### src/rtl/mac_pkg.sv
// Shared constants and types for the MAC accumulate stage.
package mac_pkg;

  localparam int OP_W   = 5;
  localparam int PROD_W = 10;

  typedef enum logic [1:0] {
    ACCUM,
    DRAIN,
    DONE
  } state_e;

  function automatic int cnt_w(input int n);
    return $clog2(n + 1);
  endfunction

endpackage

### src/rtl/mac_accumulate_stage_wtm.sv
// Combinational 5x5 unsigned Wallace tree multiplier.
module wtm
  import mac_pkg::*;
(
  input  logic [OP_W-1:0]   a,
  input  logic [OP_W-1:0]   b,
  output logic [PROD_W-1:0] p,
  output logic              cout
);

  localparam int W = PROD_W + 1;

  function automatic logic [2*W-1:0] csa(
    input logic [W-1:0] x,
    input logic [W-1:0] y,
    input logic [W-1:0] z
  );
    logic [W-1:0] s;
    logic [W-1:0] c;
    s = x ^ y ^ z;
    c = ((x & y) | (x & z) | (y & z)) << 1;
    return {c, s};
  endfunction

  logic [W-1:0] pp [OP_W];
  logic [W-1:0] s0, c0, s1, c1, s2, c2;
  logic [W-1:0] tot;

  always_comb begin
    for (int i = 0; i < OP_W; i++) begin
      pp[i] = W'(a & {OP_W{b[i]}}) << i;
    end
  end

  // Three 3:2 levels reduce five rows to two, then one final add.
  always_comb begin
    {c0, s0} = csa(pp[0], pp[1], pp[2]);
    {c1, s1} = csa(pp[3], pp[4], s0);
    {c2, s2} = csa(c0, c1, s1);
    tot      = s2 + c2;
    p        = tot[PROD_W-1:0];
    cout     = tot[W-1];
  end

endmodule

### src/rtl/mac_accumulate_stage.sv
// Multiply-accumulate stage: sums N_TERMS wtm products per result.
// Define MAC_ACC_SAT_EN to saturate instead of wrap on overflow.
module mac_accumulate_stage
  import mac_pkg::*;
#(
  parameter int N_TERMS = 4,
  parameter int ACC_W   = 12
) (
  input  logic             clock,
  input  logic             reset_n,
  input  logic [OP_W-1:0]  in_a,
  input  logic [OP_W-1:0]  in_b,
  input  logic             in_valid,
  output logic             in_ready,
  input  logic             flush,
  output logic [ACC_W-1:0] out_sum,
  output logic             out_ovf,
  output logic             out_valid,
  input  logic             out_ready
);

  localparam int CW = cnt_w(N_TERMS);
  localparam int SW = ACC_W + 1;
  localparam logic [CW-1:0] LAST = CW'(N_TERMS - 1);

  state_e          state_q, state_d;
  logic [CW-1:0]   cnt_q, cnt_d;
  logic [OP_W-1:0] a_q, a_d;
  logic [OP_W-1:0] b_q, b_d;
  logic            v1_q, v1_d;
  logic [ACC_W-1:0] acc_q, acc_d;
  logic            ovf_q, ovf_d;

  logic [PROD_W-1:0] prod;
  logic              unused_cout;
  logic [SW-1:0]     sum_ext;
  logic              accept;

  wtm u_wtm (
    .a    (a_q),
    .b    (b_q),
    .p    (prod),
    .cout (unused_cout)
  );

  assign in_ready  = (state_q == ACCUM);
  assign out_valid = (state_q == DONE);
  assign out_sum   = acc_q;
  assign out_ovf   = ovf_q;
  assign accept    = in_valid && in_ready;
  assign sum_ext   = {1'b0, acc_q} + SW'(prod);

  always_comb begin
    state_d = state_q;
    cnt_d   = cnt_q;
    a_d     = a_q;
    b_d     = b_q;
    v1_d    = accept;
    acc_d   = acc_q;
    ovf_d   = ovf_q;

    if (accept) begin
      a_d = in_a;
      b_d = in_b;
    end

    if (v1_q) begin
      acc_d = sum_ext[ACC_W-1:0];
      if (sum_ext[ACC_W]) begin
        ovf_d = 1'b1;
`ifdef MAC_ACC_SAT_EN
        acc_d = '1;
`endif
      end
    end

    unique case (state_q)
      ACCUM: begin
        if (accept) begin
          cnt_d = cnt_q + 1'b1;
          if (cnt_q == LAST) state_d = DRAIN;
        end
      end
      // Last product is still in the operand regs until v1 clears.
      DRAIN: begin
        if (!v1_q) state_d = DONE;
      end
      DONE: begin
        if (out_ready) begin
          acc_d   = '0;
          ovf_d   = 1'b0;
          cnt_d   = '0;
          state_d = ACCUM;
        end
      end
      default: state_d = ACCUM;
    endcase

    if (flush) begin
      acc_d   = '0;
      ovf_d   = 1'b0;
      cnt_d   = '0;
      v1_d    = 1'b0;
      state_d = ACCUM;
    end
  end

  always_ff @(posedge clock) begin
    if (!reset_n) begin
      state_q <= ACCUM;
      cnt_q   <= '0;
      a_q     <= '0;
      b_q     <= '0;
      v1_q    <= 1'b0;
      acc_q   <= '0;
      ovf_q   <= 1'b0;
    end else begin
      state_q <= state_d;
      cnt_q   <= cnt_d;
      a_q     <= a_d;
      b_q     <= b_d;
      v1_q    <= v1_d;
      acc_q   <= acc_d;
      ovf_q   <= ovf_d;
    end
  end

endmodule

### config.mk
export PLATFORM = ihp-sg13g2
export DESIGN_NAME = mac_accumulate_stage
export DESIGN_NICKNAME = d
export VERILOG_FILES = /design/src/rtl/mac_pkg.sv /design/src/rtl/mac_accumulate_stage_wtm.sv /design/src/rtl/mac_accumulate_stage.sv
export SDC_FILE = /design/constraint.sdc
export NUM_CORES = 1
export LEC_CHECK = 0
export BUFFER_PORTS_ARGS = -buffer_cell sg13g2_buf_2
export CAP_MARGIN = 20
export CORE_MARGIN = 30
export CORE_UTILIZATION = 45
export CTS_CLUSTER_DIAMETER = 50
export DETAILED_ROUTE_END_ITERATION = 16
export GPL_TIMING_DRIVEN = 0
export PLACE_DENSITY = 0.69
export SLEW_MARGIN = 20
export SYNTH_ARGS = -nofsm -noshare
export SYNTH_HDL_FRONTEND = slang
export SYNTH_SLANG_ARGS = --single-unit
export TNS_END_PERCENT = 5
### constraint.sdc
create_clock -name clock -period 2.4 [get_ports clock]
set_input_delay 0.72 -clock clock [delete_from_list [all_inputs] [get_ports clock]]
set_output_delay 0.72 -clock clock [all_outputs]
set_load 0.01 [all_outputs]
==> results of run 1 <==
==> how the worst min path moves through the flow <==
stage | end | slack, ns | depth (start not counted)
after global routing | state_q[0] | 0.30 | 1
after detailed placement | state_q[0] | 0.27 | 1
final | state_q[0] | 0.29 | 1
after floorplan | state_q[0] | 0.26 | 1
after CTS | state_q[0] | 0.28 | 1
after global placement | state_q[0] | 0.27 | 1
==> routing by layer <==
layer / up-vias / GRT usage (%) / part of all wire (%)
Metal1: 1627 / - / -
Metal5: - / 0 / 0.50
Metal2: 1345 / 16.0 / 53
Metal3: 163 / 8.44 / 38
Metal4: 3 / 0.135 / 8.3
==> cell type report <==
cell class,instances,share of cell area (%)
plain buffers,23,4.03
clock buffers,9,1.98
clock inverters,3,0.247
inverters,12,0.988
multi-input cells,309,49.5
flip-flops and latches,29,21.7
tie cells,29,3.18
repair buffers,140,18.3
==> cells by family after synthesis <==
family                    count (synthesis)  share of synthesized area, %
xor gates and xnor gates                 40                          11.7
AOI/OAI and AO/OA                        80                          16.6
other                                     1                         0.146
and+or+nand+nor                         177                          31.5
DFF                                      29                          28.6
buffers and inverters                    38                          7.15
muxes                                    12                          4.38
==> what timing repair did <==
item / CTS / global route
resized for setup: 47 / 17
gates cloned: 0 / 0
setup buffers: 83 / 16
setup endpoints to repair: 7 / 8
pin swaps: 40 / 35
==> per-stage QoR <==
step	TNS [ns]	util, %
2_1_floorplan	0	-
3_3_place_gp	-0.941	50.9
3_5_place_dp	-2.60	52.1
4_1_cts	-0.194	60.9
5_1_grt	-2.28	61.9
6_report	-0.884	61.9
==> cell usage after synthesis (all sizes together) <==
library cell	n	area, um^2
a21o	11	142
a21oi	23	236
a221oi	3	43.5
a22oi	9	97.6
and2	23	209
and3	3	38.1
and4	2	29.0
buf	26	290
dfrbpq	29	1420
inv	12	65.3
mux2	12	218
nand2	51	381
nand2b	6	54.4
nand3	13	118
nand3b	5	63.5
nand4	9	98.0
nor2	33	243
nor2b	8	72.6
nor3	11	99.8
nor4	2	32.7
o21ai	34	308
or2	5	45.4
or3	4	50.8
or4	2	29.0
tiehi	1	7.26
xnor2	29	421
xor2	11	160
==> power by group through the flow <==
stage,sequential [uW],clock (uW),combinational (uW)
detailed placement,679,0,134
global placement,679,0,125
global route,677,302,189
CTS,675,277,166
finish,677,269,175
floorplan,677,0,99.1
==> state kept, by name (all words and copies together), names as in the netlist <==
register and flops:
a_q 5, b_q 5, cnt_q 3, out_ovf 1
out_sum 12, state_q 2, v1_q 1
==> results.env, run 1 <==
STATUS='finished, violations left'
VIOLATIONS='negative setup slack'
SYN2LAYOUT_AREA_GROWTH_PCT=32.9
GRT_START_MAX_NET_PINS=9
SYNTH.LIB_CELLS_USED.DISTINCT=36
CP-END-KIND='flop'
CTSHOLDBUFFERS=0
FINALCRITICALPERIOD_NS=2.56
CP_DATA_REQUIRED_TIME_NS=2.50
FINALSETUPVIOLCOUNT=8
NWELLTAPS=0
DETAILED_ROUTED_WIRE_LENGTH_ON_METAL4_UM=969
HOLD_VIOL_FINAL=0
POST_SYNTH_INSTANCE_AREA_UM2=4970
DIE_WIDTH_UM=165
NUM_IO_PINS=30
POST_ROUTE_CELLS_DRIVE_ABOVE_1_SHARE_PCT=19.9
FINALPOWER_uW=1120
POWER.SWITCHING_FRACTION_PCT=20.2
CRIT_PATH_MAX_INCR_DELAY_NS=0.21
DP_WORST_SETUP_SLACK_NS=-0.460
POWER_SWITCHING_uW=226
METAL3_WIRE_LENGTH_UM=4420
POWER_LEAKAGE_uW=0.287
SYNTH_SEQ_AREA_SHARE_PCT=28.6
VIAS_PER_CELL=5.66
MIN-DELAY-PATH-CLASS='flop to flop'
TIMING.RR.START='a_q[2]'
FIN_WS_NS=-0.158
POWER.SHARE.COMBINATIONAL_PCT=15.6
SYNTHESIS.AREA_PER_INSTANCE_UM2=13.2
WORST_SETUP_PATH_STARTPOINT='a_q[2]'
GLOBAL_ROUTE.USAGE.TOTAL_PCT=5.92
COUNT_OF_CELLS_ALONG_THE_WORST_REGISTER_TO_REGISTER_PATH=19
SYNTH_SEQ_CELLS=29
CLKSINKCOUNT=29
DRT_PASS1_ITERATIONS=4
DETAILED_PLACE_HPWL_UM=7900
GP_ROUTABILITY_CONGESTION=0.503
METAL2_LENGTH_UM=6260
DR.FIRST_ITER.DRC_COUNT=221
FLOORPLAN.INITIALDENSITY_PCT=46.6
ANTENNA_CELLS_INSERTED=0
WORST_SETUP_PATH_ENDPOINT='out_sum[10]'
CLOCK_INSERTION_DELAY_AT_THE_LATER_PIN_OF_THE_SKEW_REPORT_NS=0.23
FP.DIEAREA_UM2=27300
STDCELL_COUNT=554
CRIT_CELLS=19
NUM_VIAS=3138
TIMING.MAX_CAP.VIOLATIONS=0
CRITICAL_PATH_PEAK_FANOUT=5
GRT_PASS1_WL_UM=18200
GRT.OVERFLOW.TOTAL=0
GRT_PASS1_VIAS=3004
FINAL_MIN_PERIOD_OVER_CLOCK_PERIOD_PCT=107
WORSTSETUPSTARTPOINTTYPE='flop'
CTS_HTREE_LEVELS=3
POWER_PER_CELL_AREA_nW_PER_UM2=170
ANTENNA_LEFT=0
ROUTE.DETAILED.WL_PER_INST_UM=21.1
GRT_SETUP_UNREPAIRED='yes'
ACHIEVABLE-FREQUENCY_MHz=391
WORST_PATH_MOST_REPEATED_CELL='sg13g2_a21oi_2'
SLEW_HEADROOM_PCT=88.7
TIMING.HOLD.WORST.START='state_q[1]'
TIMING_WORST_SETUP_PATH_TYPE='flop to flop'
ANTENNA_FOUND_INITIAL=0
LAYOUT.CELL_AREA.NON_FILLER_UM2=6610
FINAL_CELL_MIX='sg13g2_buf_1 (99), sg13g2_buf_2 (48), sg13g2_nand2_1 (41), sg13g2_o21ai_1 (34), sg13g2_nor2_1 (31)'
CRITPATHARRIVALTIME_NS=2.66
SYNTHESIS.YOSYS.WARNINGS=1
INTPOWER_uW=894
FLOORPLAN_DIE_HEIGHT_UM=165
CLOCK_NETWORK_POWER_SHARE_PCT=24.0
FINAL.HOLD.WORST_SLACK_NS=0.286
POWER.SHARE.SEQUENTIAL_PCT=60.4
COMMONEST_NON_FILL_NON_TAP_CELL_IN_THE_LAYOUT='sg13g2_buf_1'
CPMAXSTAGEDELAYCELL='sg13g2_a21o_2'
ROOT_BUFFER='sg13g2_buf_4'
MULTI_INPUT_COMB_AREA_UM2=3270
DRT_WL_TOTAL_UM=11700
FIN_SKEW_NS=0.00891
CLK_PIN_SLEW_WORST_PATHS_NS=0.04
WORST_PATH_CELL_CHAIN='buf_8, buf_2, nand4_1, or2_1, nand2_1, a21oi_1, xnor2_1, buf_1, nor3_1, a21o_1, buf_1, o21ai_1, nand3_1, nand4_1, a21o_2, a21oi_2, a21oi_2, or3_1, a21oi_2'
TIMING.CRITICAL_PATH.MAX_DELAY_FAMILY='simple AND/OR/NAND/NOR gates'
CTS_BUFS_INSERTED=9
PLACED_CELL_AREA_UM2=5560
MAX_SLEW.WORST_PIN.SLEW_NS=0.283
MAX-VDD-IR-DROP_mV=1.81
ROWS=27
FF2FF_SETUP_SLACK_NS=-0.16
CTS_TREE='built'
FILL_CELLS=603
SYN_INST=377
PORT_BUFFERS=29
TIMING.RR.END='out_sum[10]'
PLACED_INSTANCES=451
CTS_BUFFER_DEPTH=2
REMAINING_DRC_ERRORS=0
CP_NUM_BUF_INV=4
FINAL-SEQ-AREA_UM2=1440
DRV_FANOUT=0
CORE_AREA_UM2=10700
NUMBER_OF_MAX_SLEW_VIOLATIONS_IN_THE_FINAL_REPORT=0
LAYOUT.NETS=568
No activity file was read; power rests on OpenSTA's default activity.
==> inputs of run 2 (changes only) <==
--- a/config.mk
+++ b/config.mk
@@ -5,6 +5,7 @@
 export SDC_FILE = /design/constraint.sdc
 export NUM_CORES = 1
 export LEC_CHECK = 0
+export ABC_AREA = 1
 export BUFFER_PORTS_ARGS = -buffer_cell sg13g2_buf_2
 export CAP_MARGIN = 20
 export CORE_MARGIN = 30
@@ -12,9 +13,10 @@
 export CTS_CLUSTER_DIAMETER = 50
 export DETAILED_ROUTE_END_ITERATION = 16
 export GPL_TIMING_DRIVEN = 0
-export PLACE_DENSITY = 0.69
+export PLACE_DENSITY = 0.67
 export SLEW_MARGIN = 20
 export SYNTH_ARGS = -nofsm -noshare
 export SYNTH_HDL_FRONTEND = slang
+export SYNTH_HIERARCHICAL = 1
 export SYNTH_SLANG_ARGS = --single-unit
 export TNS_END_PERCENT = 5
==> constraint.sdc (replaced) <==
create_clock -name clock -period 3.3 [get_ports clock]
set_input_delay 0.99 -clock clock [delete_from_list [all_inputs] [get_ports clock]]
set_output_delay 0.99 -clock clock [all_outputs]
set_load 0.01 [all_outputs]
==> run 2 against run 1 <==
Effect of this change: the flow now finishes without violations; die area is 9.0% lower; count of clock-buffer cells in the layout is the same; sequential share of layout area increased by 7.1 points; wire length down 35%; largest power group unchanged.
==> results.env, run 2 <==
FIN_WS_NS=0.962  # +1.12 ns
POWER.SWITCHING_FRACTION_PCT=20.3  # +0.11 points
CP-END-KIND='flop'
WORSTSETUPSTARTPOINTTYPE='flop'
FINAL.HOLD.WORST_SLACK_NS=0.292  # +0.00544 ns
DRV_FANOUT=0  # unchanged
CLKSINKCOUNT=29  # unchanged
HOLD_PATH_DEPTH=2  # +1
CLK_PIN_SLEW_WORST_PATHS_NS=0.04  # about the same
CTS_RESIZED=0  # -100%
POWER_LEAKAGE_uW=0.278  # -3.3%
SYN_INST=370  # -1.9%
ANTENNA_CELLS_INSERTED=0  # unchanged
POWER_PER_CELL_AREA_nW_PER_UM2=160  # -5.7%
PLACED_CELL_AREA_UM2=4780  # -14%
CRIT_PATH_MAX_INCR_DELAY_NS=0.25  # +0.04 ns
CRITPATHARRIVALTIME_NS=2.43  # -0.23 ns
DIE_WIDTH_UM=158  # -4.6%
TIMING_WORST_SETUP_PATH_TYPE='flop to flop'
ROOT_BUFFER='sg13g2_buf_4'
METAL2_LENGTH_UM=4250  # -32%
CLOCK_INSERTION_DELAY_AT_THE_LATER_PIN_OF_THE_SKEW_REPORT_NS=0.22  # about the same
CRITICAL_PATH_PEAK_FANOUT=6  # +1
TIMING.HOLD.WORST.START='cnt_q[1]'
LAYOUT.NETS=458  # -19%
FP.DIEAREA_UM2=24800  # -9.0%
GP_ROUTABILITY_CONGESTION=0.497  # -1.2%
POWER_SWITCHING_uW=160  # -29%
FF2FF_SETUP_SLACK_NS=0.96  # +1.12 ns
FINALCRITICALPERIOD_NS=2.34  # -0.219 ns
NUMBER_OF_MAX_SLEW_VIOLATIONS_IN_THE_FINAL_REPORT=0  # unchanged
DRT_PASS1_ITERATIONS=4  # unchanged
DR.FIRST_ITER.DRC_COUNT=142  # -36%
GRT_START_MAX_NET_PINS=9  # unchanged
DRT_WL_TOTAL_UM=7580  # -35%
POWER.SHARE.COMBINATIONAL_PCT=12.3  # -3.3 points
DP_WORST_SETUP_SLACK_NS=0.983  # +1.44 ns
FLOORPLAN.INITIALDENSITY_PCT=46.7  # +0.14 points
GLOBAL_ROUTE.USAGE.TOTAL_PCT=4.48  # -1.4 points
MAX_SLEW.WORST_PIN.SLEW_NS=0.328  # +0.0450 ns
FINAL_CELL_MIX='sg13g2_nand2_1 (89), sg13g2_inv_1 (61), sg13g2_a21oi_1 (38)'
METAL3_WIRE_LENGTH_UM=3260  # -26%
CP_NUM_BUF_INV=2  # -2
CTS_TREE='built'
LAYOUT.CELL_AREA.NON_FILLER_UM2=4930  # -25%
SYNTHESIS.YOSYS.WARNINGS=4  # +3
POST-ROUTE-UTIL_PCT=53.8  # -8.1 points
ANTENNA_LEFT=0  # unchanged
GRT.OVERFLOW.TOTAL=0  # unchanged
MAX-VDD-IR-DROP_mV=1.62  # -10%
ANTENNA_FOUND_INITIAL=0  # unchanged
MAX_FFS_PER_REGISTER=12  # unchanged
TIMING.RR.START='a_q[1]'
TIMING.SETUP.TNS_NS=0  # +0.884 ns
PORT_BUFFERS=29  # unchanged
DETAILED_PLACE_HPWL_UM=6320  # -20%
FILL_CELLS=566  # -6.1%
FLOORPLAN_DIE_HEIGHT_UM=158  # -4.6%
ROWS=25  # -7.4%
SLEW_HEADROOM_PCT=86.9  # -1.8 points
POWER.SHARE.SEQUENTIAL_PCT=63.2  # +2.8 points
NWELLTAPS=0  # unchanged
REMAINING_DRC_ERRORS=0  # unchanged
CORE_AREA_UM2=9160  # -14%
HOLD-PATH-ENDPOINT='cnt_q[1]'
SYNTHESIS.AREA_PER_INSTANCE_UM2=11.6  # -12%
WORST_PATH_CELL_CHAIN='nand2_1, o21ai_1, nand2_2, xor2_1, nand2b_2, inv_2, nand3_1, nand2_1, nand2_2, nand2_2, nand3_1, nand2_1, xnor2_1, or2_1, nand2_1, inv_1, nand3_1, nand2_2, nand3_1, nand2_2, nand3_1, a21oi_1'
POST_SYNTH_INSTANCE_AREA_UM2=4280  # -14%
CLOCK_NETWORK_POWER_SHARE_PCT=24.5  # +0.5 points
VIAS_PER_CELL=5.09  # -10%
MIN-DELAY-PATH-CLASS='flop to flop'
FIN_SKEW_NS=0.00502  # -0.00390 ns
NUM_IO_PINS=30  # unchanged
CTS_HTREE_LEVELS=3  # unchanged
POST_CTS.REPAIR.SETUP_BUFFERS=0  # -100%
NUM_VIAS=2258  # -28%
CP_DATA_REQUIRED_TIME_NS=3.39  # +0.89 ns
CTS_BUFS_INSERTED=9  # unchanged
HOLD_VIOL_FINAL=0  # unchanged
FINALSETUPVIOLCOUNT=0  # -8
TOP_SIGNAL_LAYER_USED='Metal4'
CPMAXSTAGEDELAYCELL='sg13g2_dfrbpq_1'
COUNT_OF_CELLS_ALONG_THE_WORST_REGISTER_TO_REGISTER_PATH=22  # +3
GRT_PASS1_VIAS=2287  # -24%
FINAL_MIN_PERIOD_OVER_CLOCK_PERIOD_PCT=70.9  # -36 points
COMMONEST_NON_FILL_NON_TAP_CELL_IN_THE_LAYOUT='sg13g2_nand2_1'
INTPOWER_uW=628  # -30%
ROUTE.DETAILED.WL_PER_INST_UM=17.1  # -19%
DETAILED_ROUTED_WIRE_LENGTH_ON_METAL4_UM=72  # -93%
TIMING.CRITICAL_PATH.MAX_DELAY_FAMILY='simple AND/OR/NAND/NOR gates'
GRT_SETUP_UNREPAIRED='no'
TIMING.MAX_CAP.VIOLATIONS=0  # unchanged
CTSHOLDBUFFERS=0  # unchanged
SYN2LAYOUT_AREA_GROWTH_PCT=15.2
STATUS='completed'
CTS_BUFFER_DEPTH=2  # unchanged
TIMING.RR.END='out_ovf'
ACHIEVABLE-FREQUENCY_MHz=428  # +9.4%
POST_ROUTE_CELLS_DRIVE_ABOVE_1_SHARE_PCT=16.9  # -3.0 points
GRT_PASS1_WL_UM=12700  # -31%
run 2: stage by stage:
stage,total power [uW],cells
after CTS,794,444
after global placement,596,427
final,788,444
after floorplan,574,398
after global routing,826,444
after detailed placement,599,432
run 2: how the worst max path moves through the flow:
stage,to,from,cells past startpoint
after CTS,out_ovf,a_q[1],22
final,out_ovf,a_q[1],22
after global placement,out_ovf,a_q[1],22
after global routing,out_ovf,b_q[2],22
after detailed placement,out_ovf,a_q[1],22
after floorplan,out_ovf,a_q[1],22
run 2: routing by layer:
layer	up-vias	GRT usage [%]
Metal5	-	0
Metal3	14	6.95
Metal4	0	0
Metal1	1292	-
Metal2	952	11.5
run 2: worst register-to-register path: stages (launching register included):
cell and delay [ns]:
sg13g2_dfrbpq_1 0.25, sg13g2_nand2_1 0.12, sg13g2_o21ai_1 0.09, sg13g2_nand2_2 0.07, sg13g2_xor2_1 0.13, sg13g2_nand2b_2 0.12, sg13g2_inv_2 0.04, sg13g2_nand3_1 0.13
sg13g2_nand2_1 0.08, sg13g2_nand2_2 0.05, sg13g2_nand2_2 0.06, sg13g2_nand3_1 0.11, sg13g2_nand2_1 0.07, sg13g2_xnor2_1 0.13, sg13g2_or2_1 0.13, sg13g2_nand2_1 0.05
sg13g2_inv_1 0.05, sg13g2_nand3_1 0.13, sg13g2_nand2_2 0.05, sg13g2_nand3_1 0.09, sg13g2_nand2_2 0.06, sg13g2_nand3_1 0.10, sg13g2_a21oi_1 0.09
run 2: area by class of cell:
type | count | area [um^2] | area share [%]
Multi-Input combinational cell | 275 | 2490 | 50.4
Sequential cell | 29 | 1420 | 28.8
Inverter | 60 | 330 | 6.70
Timing Repair Buffer | 34 | 299 | 6.07
Tie cell | 29 | 210 | 4.27
Clock buffer | 9 | 131 | 2.65
Buffer | 5 | 36.3 | 0.736
Clock inverter | 3 | 16.3 | 0.331
run 2: power by group through the flow:
stage | logic, uW | registers [uW] | clock network [uW]
finish | 96.6 | 498 | 193
global route | 110 | 499 | 216
CTS | 96.4 | 498 | 199
detailed placement | 95.8 | 504 | 0
global placement | 92.0 | 504 | 0
floorplan | 73.3 | 501 | 0
==> inputs of run 3 (changes only) <==
--- a/config.mk
+++ b/config.mk
@@ -13,7 +13,7 @@
 export CTS_CLUSTER_DIAMETER = 50
 export DETAILED_ROUTE_END_ITERATION = 16
 export GPL_TIMING_DRIVEN = 0
-export PLACE_DENSITY = 0.67
+export PLACE_DENSITY = 0.7
 export SLEW_MARGIN = 20
 export SYNTH_ARGS = -nofsm -noshare
 export SYNTH_HDL_FRONTEND = slang
==> constraint.sdc (replaced) <==
create_clock -name clock -period 1.9 [get_ports clock]
set_input_delay 0.57 -clock clock [delete_from_list [all_inputs] [get_ports clock]]
set_output_delay 0.57 -clock clock [all_outputs]
set_load 0.01 [all_outputs]
==> run 3 against run 2 <==
Effect of this change: count of clock-buffer cells in the layout rose by 4; sequential power rose by 74%; power rose by 80%; critical endpoint is now out_sum[11]; worst setup slack got worse by 1.3 ns; global-route usage barely moved; first-iteration DRC count fell by 25%; non-clock buffer count rose by 16; the run now ends with negative setup slack unresolved; critical path type unchanged; critical path depth rose by 3; final cell count rose by 4.5%; maximum frequency rose by 6.2%.
==> results.env, run 3 (synthesis gave the netlist of run 2 again) <==
STATUS='finished, violations left'
VIOLATIONS='negative setup slack'
WORSTSETUPSTARTPOINTTYPE='flop'
FLOORPLAN.INITIALDENSITY_PCT=46.7  # unchanged
MIN-DELAY-PATH-CLASS='flop to flop'
FINAL_CELL_MIX='sg13g2_nand2_1 (81), sg13g2_inv_1 (61), sg13g2_a21oi_1 (38), sg13g2_nand2_2 (35), sg13g2_buf_1 (30)'
CPMAXSTAGEDELAYCELL='sg13g2_dfrbpq_2'
DETAILED_ROUTED_WIRE_LENGTH_ON_METAL4_UM=160  # +120%
FINALCRITICALPERIOD_NS=2.20  # -0.138 ns
PORT_BUFFERS=29  # unchanged
DETAILED_PLACE_HPWL_UM=6360  # +0.52%
CTSHOLDBUFFERS=0  # unchanged
POWER_LEAKAGE_uW=0.264  # -4.8%
DRT_PASS1_ITERATIONS=4  # unchanged
PLACED_CELL_AREA_UM2=4800  # +0.27%
CP-END-KIND='flop'
ROWS=25  # unchanged
WORST_PATH_MOST_REPEATED_CELL='sg13g2_nand2_2'
GRT_PASS1_VIAS=2267  # -0.87%
POST_ROUTE_CELLS_DRIVE_ABOVE_1_SHARE_PCT=19.2  # +2.3 points
CORE_AREA_UM2=9160  # unchanged
POWER.SWITCHING_FRACTION_PCT=20.6  # +0.36 points
POWER.SHARE.SEQUENTIAL_PCT=61.3  # -1.9 points
CTS_BUFS_INSERTED=9  # unchanged
ANTENNA_FOUND_INITIAL=0  # unchanged
NUMBER_OF_MAX_SLEW_VIOLATIONS_IN_THE_FINAL_REPORT=0  # unchanged
GRT_PASS1_WL_UM=12600  # -0.28%
POST-ROUTE-UTIL_PCT=55.8  # +2.0 points
CLOCK_INSERTION_DELAY_AT_THE_LATER_PIN_OF_THE_SKEW_REPORT_NS=0.22  # about the same
METAL3_WIRE_LENGTH_UM=3260  # about the same
GRT.OVERFLOW.TOTAL=0  # unchanged
HOLD_VIOL_FINAL=0  # unchanged
FILL_CELLS=580  # +2.5%
CP_DATA_REQUIRED_TIME_NS=2.01  # -1.38 ns
CRITPATHARRIVALTIME_NS=2.31  # -0.12 ns
CLOCK_NETWORK_POWER_SHARE_PCT=26.1  # +1.6 points
GRT_SETUP_UNREPAIRED='yes'
METAL2_LENGTH_UM=4410  # +3.9%
FINALSETUPVIOLCOUNT=7  # +7
FLOORPLAN_DIE_HEIGHT_UM=158  # unchanged
ANTENNA_CELLS_INSERTED=0  # unchanged
SYN2LAYOUT_AREA_GROWTH_PCT=19.5
FF2FF_SETUP_SLACK_NS=-0.30  # -1.26 ns
CTS_BUFFER_DEPTH=2  # unchanged
FINAL_MIN_PERIOD_OVER_CLOCK_PERIOD_PCT=116  # +45 points
NUM_IO_PINS=30  # unchanged
GRT_START_MAX_NET_PINS=9  # unchanged
MAX_SLEW.WORST_PIN.SLEW_NS=0.353  # +0.0254 ns
FINALPOWER_uW=1420  # +80%
GP_ROUTABILITY_CONGESTION=0.493  # -0.79%
CTS_HTREE_LEVELS=3  # unchanged
LAYOUT.NETS=474  # +3.5%
FIN_WS_NS=-0.301  # -1.26 ns
CRITICAL_PATH_PEAK_FANOUT=4  # -2
ROUTE.DETAILED.WL_PER_INST_UM=16.9  # -1.2%
STDCELL_COUNT=464  # +4.5%
ROOT_BUFFER='sg13g2_buf_4'
FP.DIEAREA_UM2=24800  # unchanged
ANTENNA_LEFT=0  # unchanged
MAX_FFS_PER_REGISTER=12  # unchanged
ACHIEVABLE-FREQUENCY_MHz=454  # +6.2%
COMMONEST_NON_FILL_NON_TAP_CELL_IN_THE_LAYOUT='sg13g2_nand2_1'
NUM_VIAS=2328  # +3.1%
FIN_SKEW_NS=0.00480  # -0.000216 ns
CRIT_PATH_MAX_INCR_DELAY_NS=0.21  # -0.04 ns
POWER_SWITCHING_uW=292  # +83%
REMAINING_DRC_ERRORS=0  # unchanged
INTPOWER_uW=1120  # +79%
PLACED_INSTANCES=432  # unchanged
CTS_TREE='built'
VIAS_PER_CELL=5.02  # -1.3%
TIMING_WORST_SETUP_PATH_TYPE='flop to flop'
DRT_WL_TOTAL_UM=7830  # +3.3%
POWER.SHARE.COMBINATIONAL_PCT=12.6  # +0.3 points
DR.FIRST_ITER.DRC_COUNT=107  # -25%
TIMING.MAX_CAP.VIOLATIONS=0  # unchanged
GLOBAL_ROUTE.USAGE.TOTAL_PCT=4.52  # +0.041 points
DIE_WIDTH_UM=158  # unchanged
MAX-VDD-IR-DROP_mV=4.03  # +150%
CLKSINKCOUNT=29  # unchanged
CLK_PIN_SLEW_WORST_PATHS_NS=0.04  # about the same
SLEW_HEADROOM_PCT=85.9  # -1.0 points
DRV_FANOUT=0  # unchanged
NWELLTAPS=0  # unchanged
LAYOUT.CELL_AREA.NON_FILLER_UM2=5110  # +3.8%
POWER_PER_CELL_AREA_nW_PER_UM2=277  # +73%
run 3: changes by cell type in the layout (fill, tap and decap cells not counted), sizes merged:
cell | previous run | this run
buf | 48 | 68
run 3: worst paths after layout:
path	endpoint	from	depth (start not counted)
setup / recovery	out_sum[11]	b_q[2]	25
hold reg to reg	cnt_q[1]	cnt_q[1]	2
hold / removal	cnt_q[1]	cnt_q[1]	2
setup reg to reg	out_sum[11]	b_q[2]	25
run 3: power groups by stage:
stage / Clock (uW) / Sequential (uW) / Combinational, uW
3_5_place_dp: 0 / 878 / 167
3_3_place_gp: 0 / 877 / 160
6_report: 369 / 868 / 178
5_1_grt: 407 / 870 / 201
2_1_floorplan: 0 / 873 / 128
4_1_cts: 378 / 868 / 175
run 3: timing repair:
action                                  4_1_cts  5_1_grt
endpoints found under the setup margin        7        9
setup buffers                                13        3
resized for setup                             2        6
pin swaps                                    10        6
run 3: final cells by class:
| cell class | count | area [um^2] | area share [%] |
|---|---|---|---|
| timing repair buffer | 50 | 415 | 8.12 |
| multi-input combinational | 275 | 2510 | 49.2 |
| tie | 29 | 210 | 4.11 |
| clock inverter | 3 | 16.3 | 0.319 |
| clock buffer | 13 | 160 | 3.12 |
| sequential | 29 | 1430 | 28.0 |
| buffer | 5 | 36.3 | 0.709 |
| inverter | 60 | 330 | 6.46 |
run 3: worst max-delay path, delay by kind of cell (launching register included):
| kind | cells | cell delay, ns |
|---|---|---|
| simple gates | 22 | 1.66 |
| flops | 1 | 0.21 |
| xor+xnor | 1 | 0.12 |
| buf+inv | 2 | 0.11 |
run 3: metal layers:
layer	track usage [%]	vias up	part of all wire [%]
Metal2	11.7	960	56
Metal5	0	-	0
Metal3	6.92	38	42
Metal1	-	1330	-
Metal4	0	0	2.0
run 3: metrics by stage:
stage                     setup slack (ns)  hold slack (ns)  setup TNS [ns]
after floorplan                   -0.00799            0.265         -0.0137
after global placement              -0.248            0.276           -1.09
after detailed placement            -0.328            0.285           -1.62
after CTS                           -0.259            0.295           -1.37
after global routing                -0.541            0.311           -3.36
final                               -0.301            0.295           -1.65
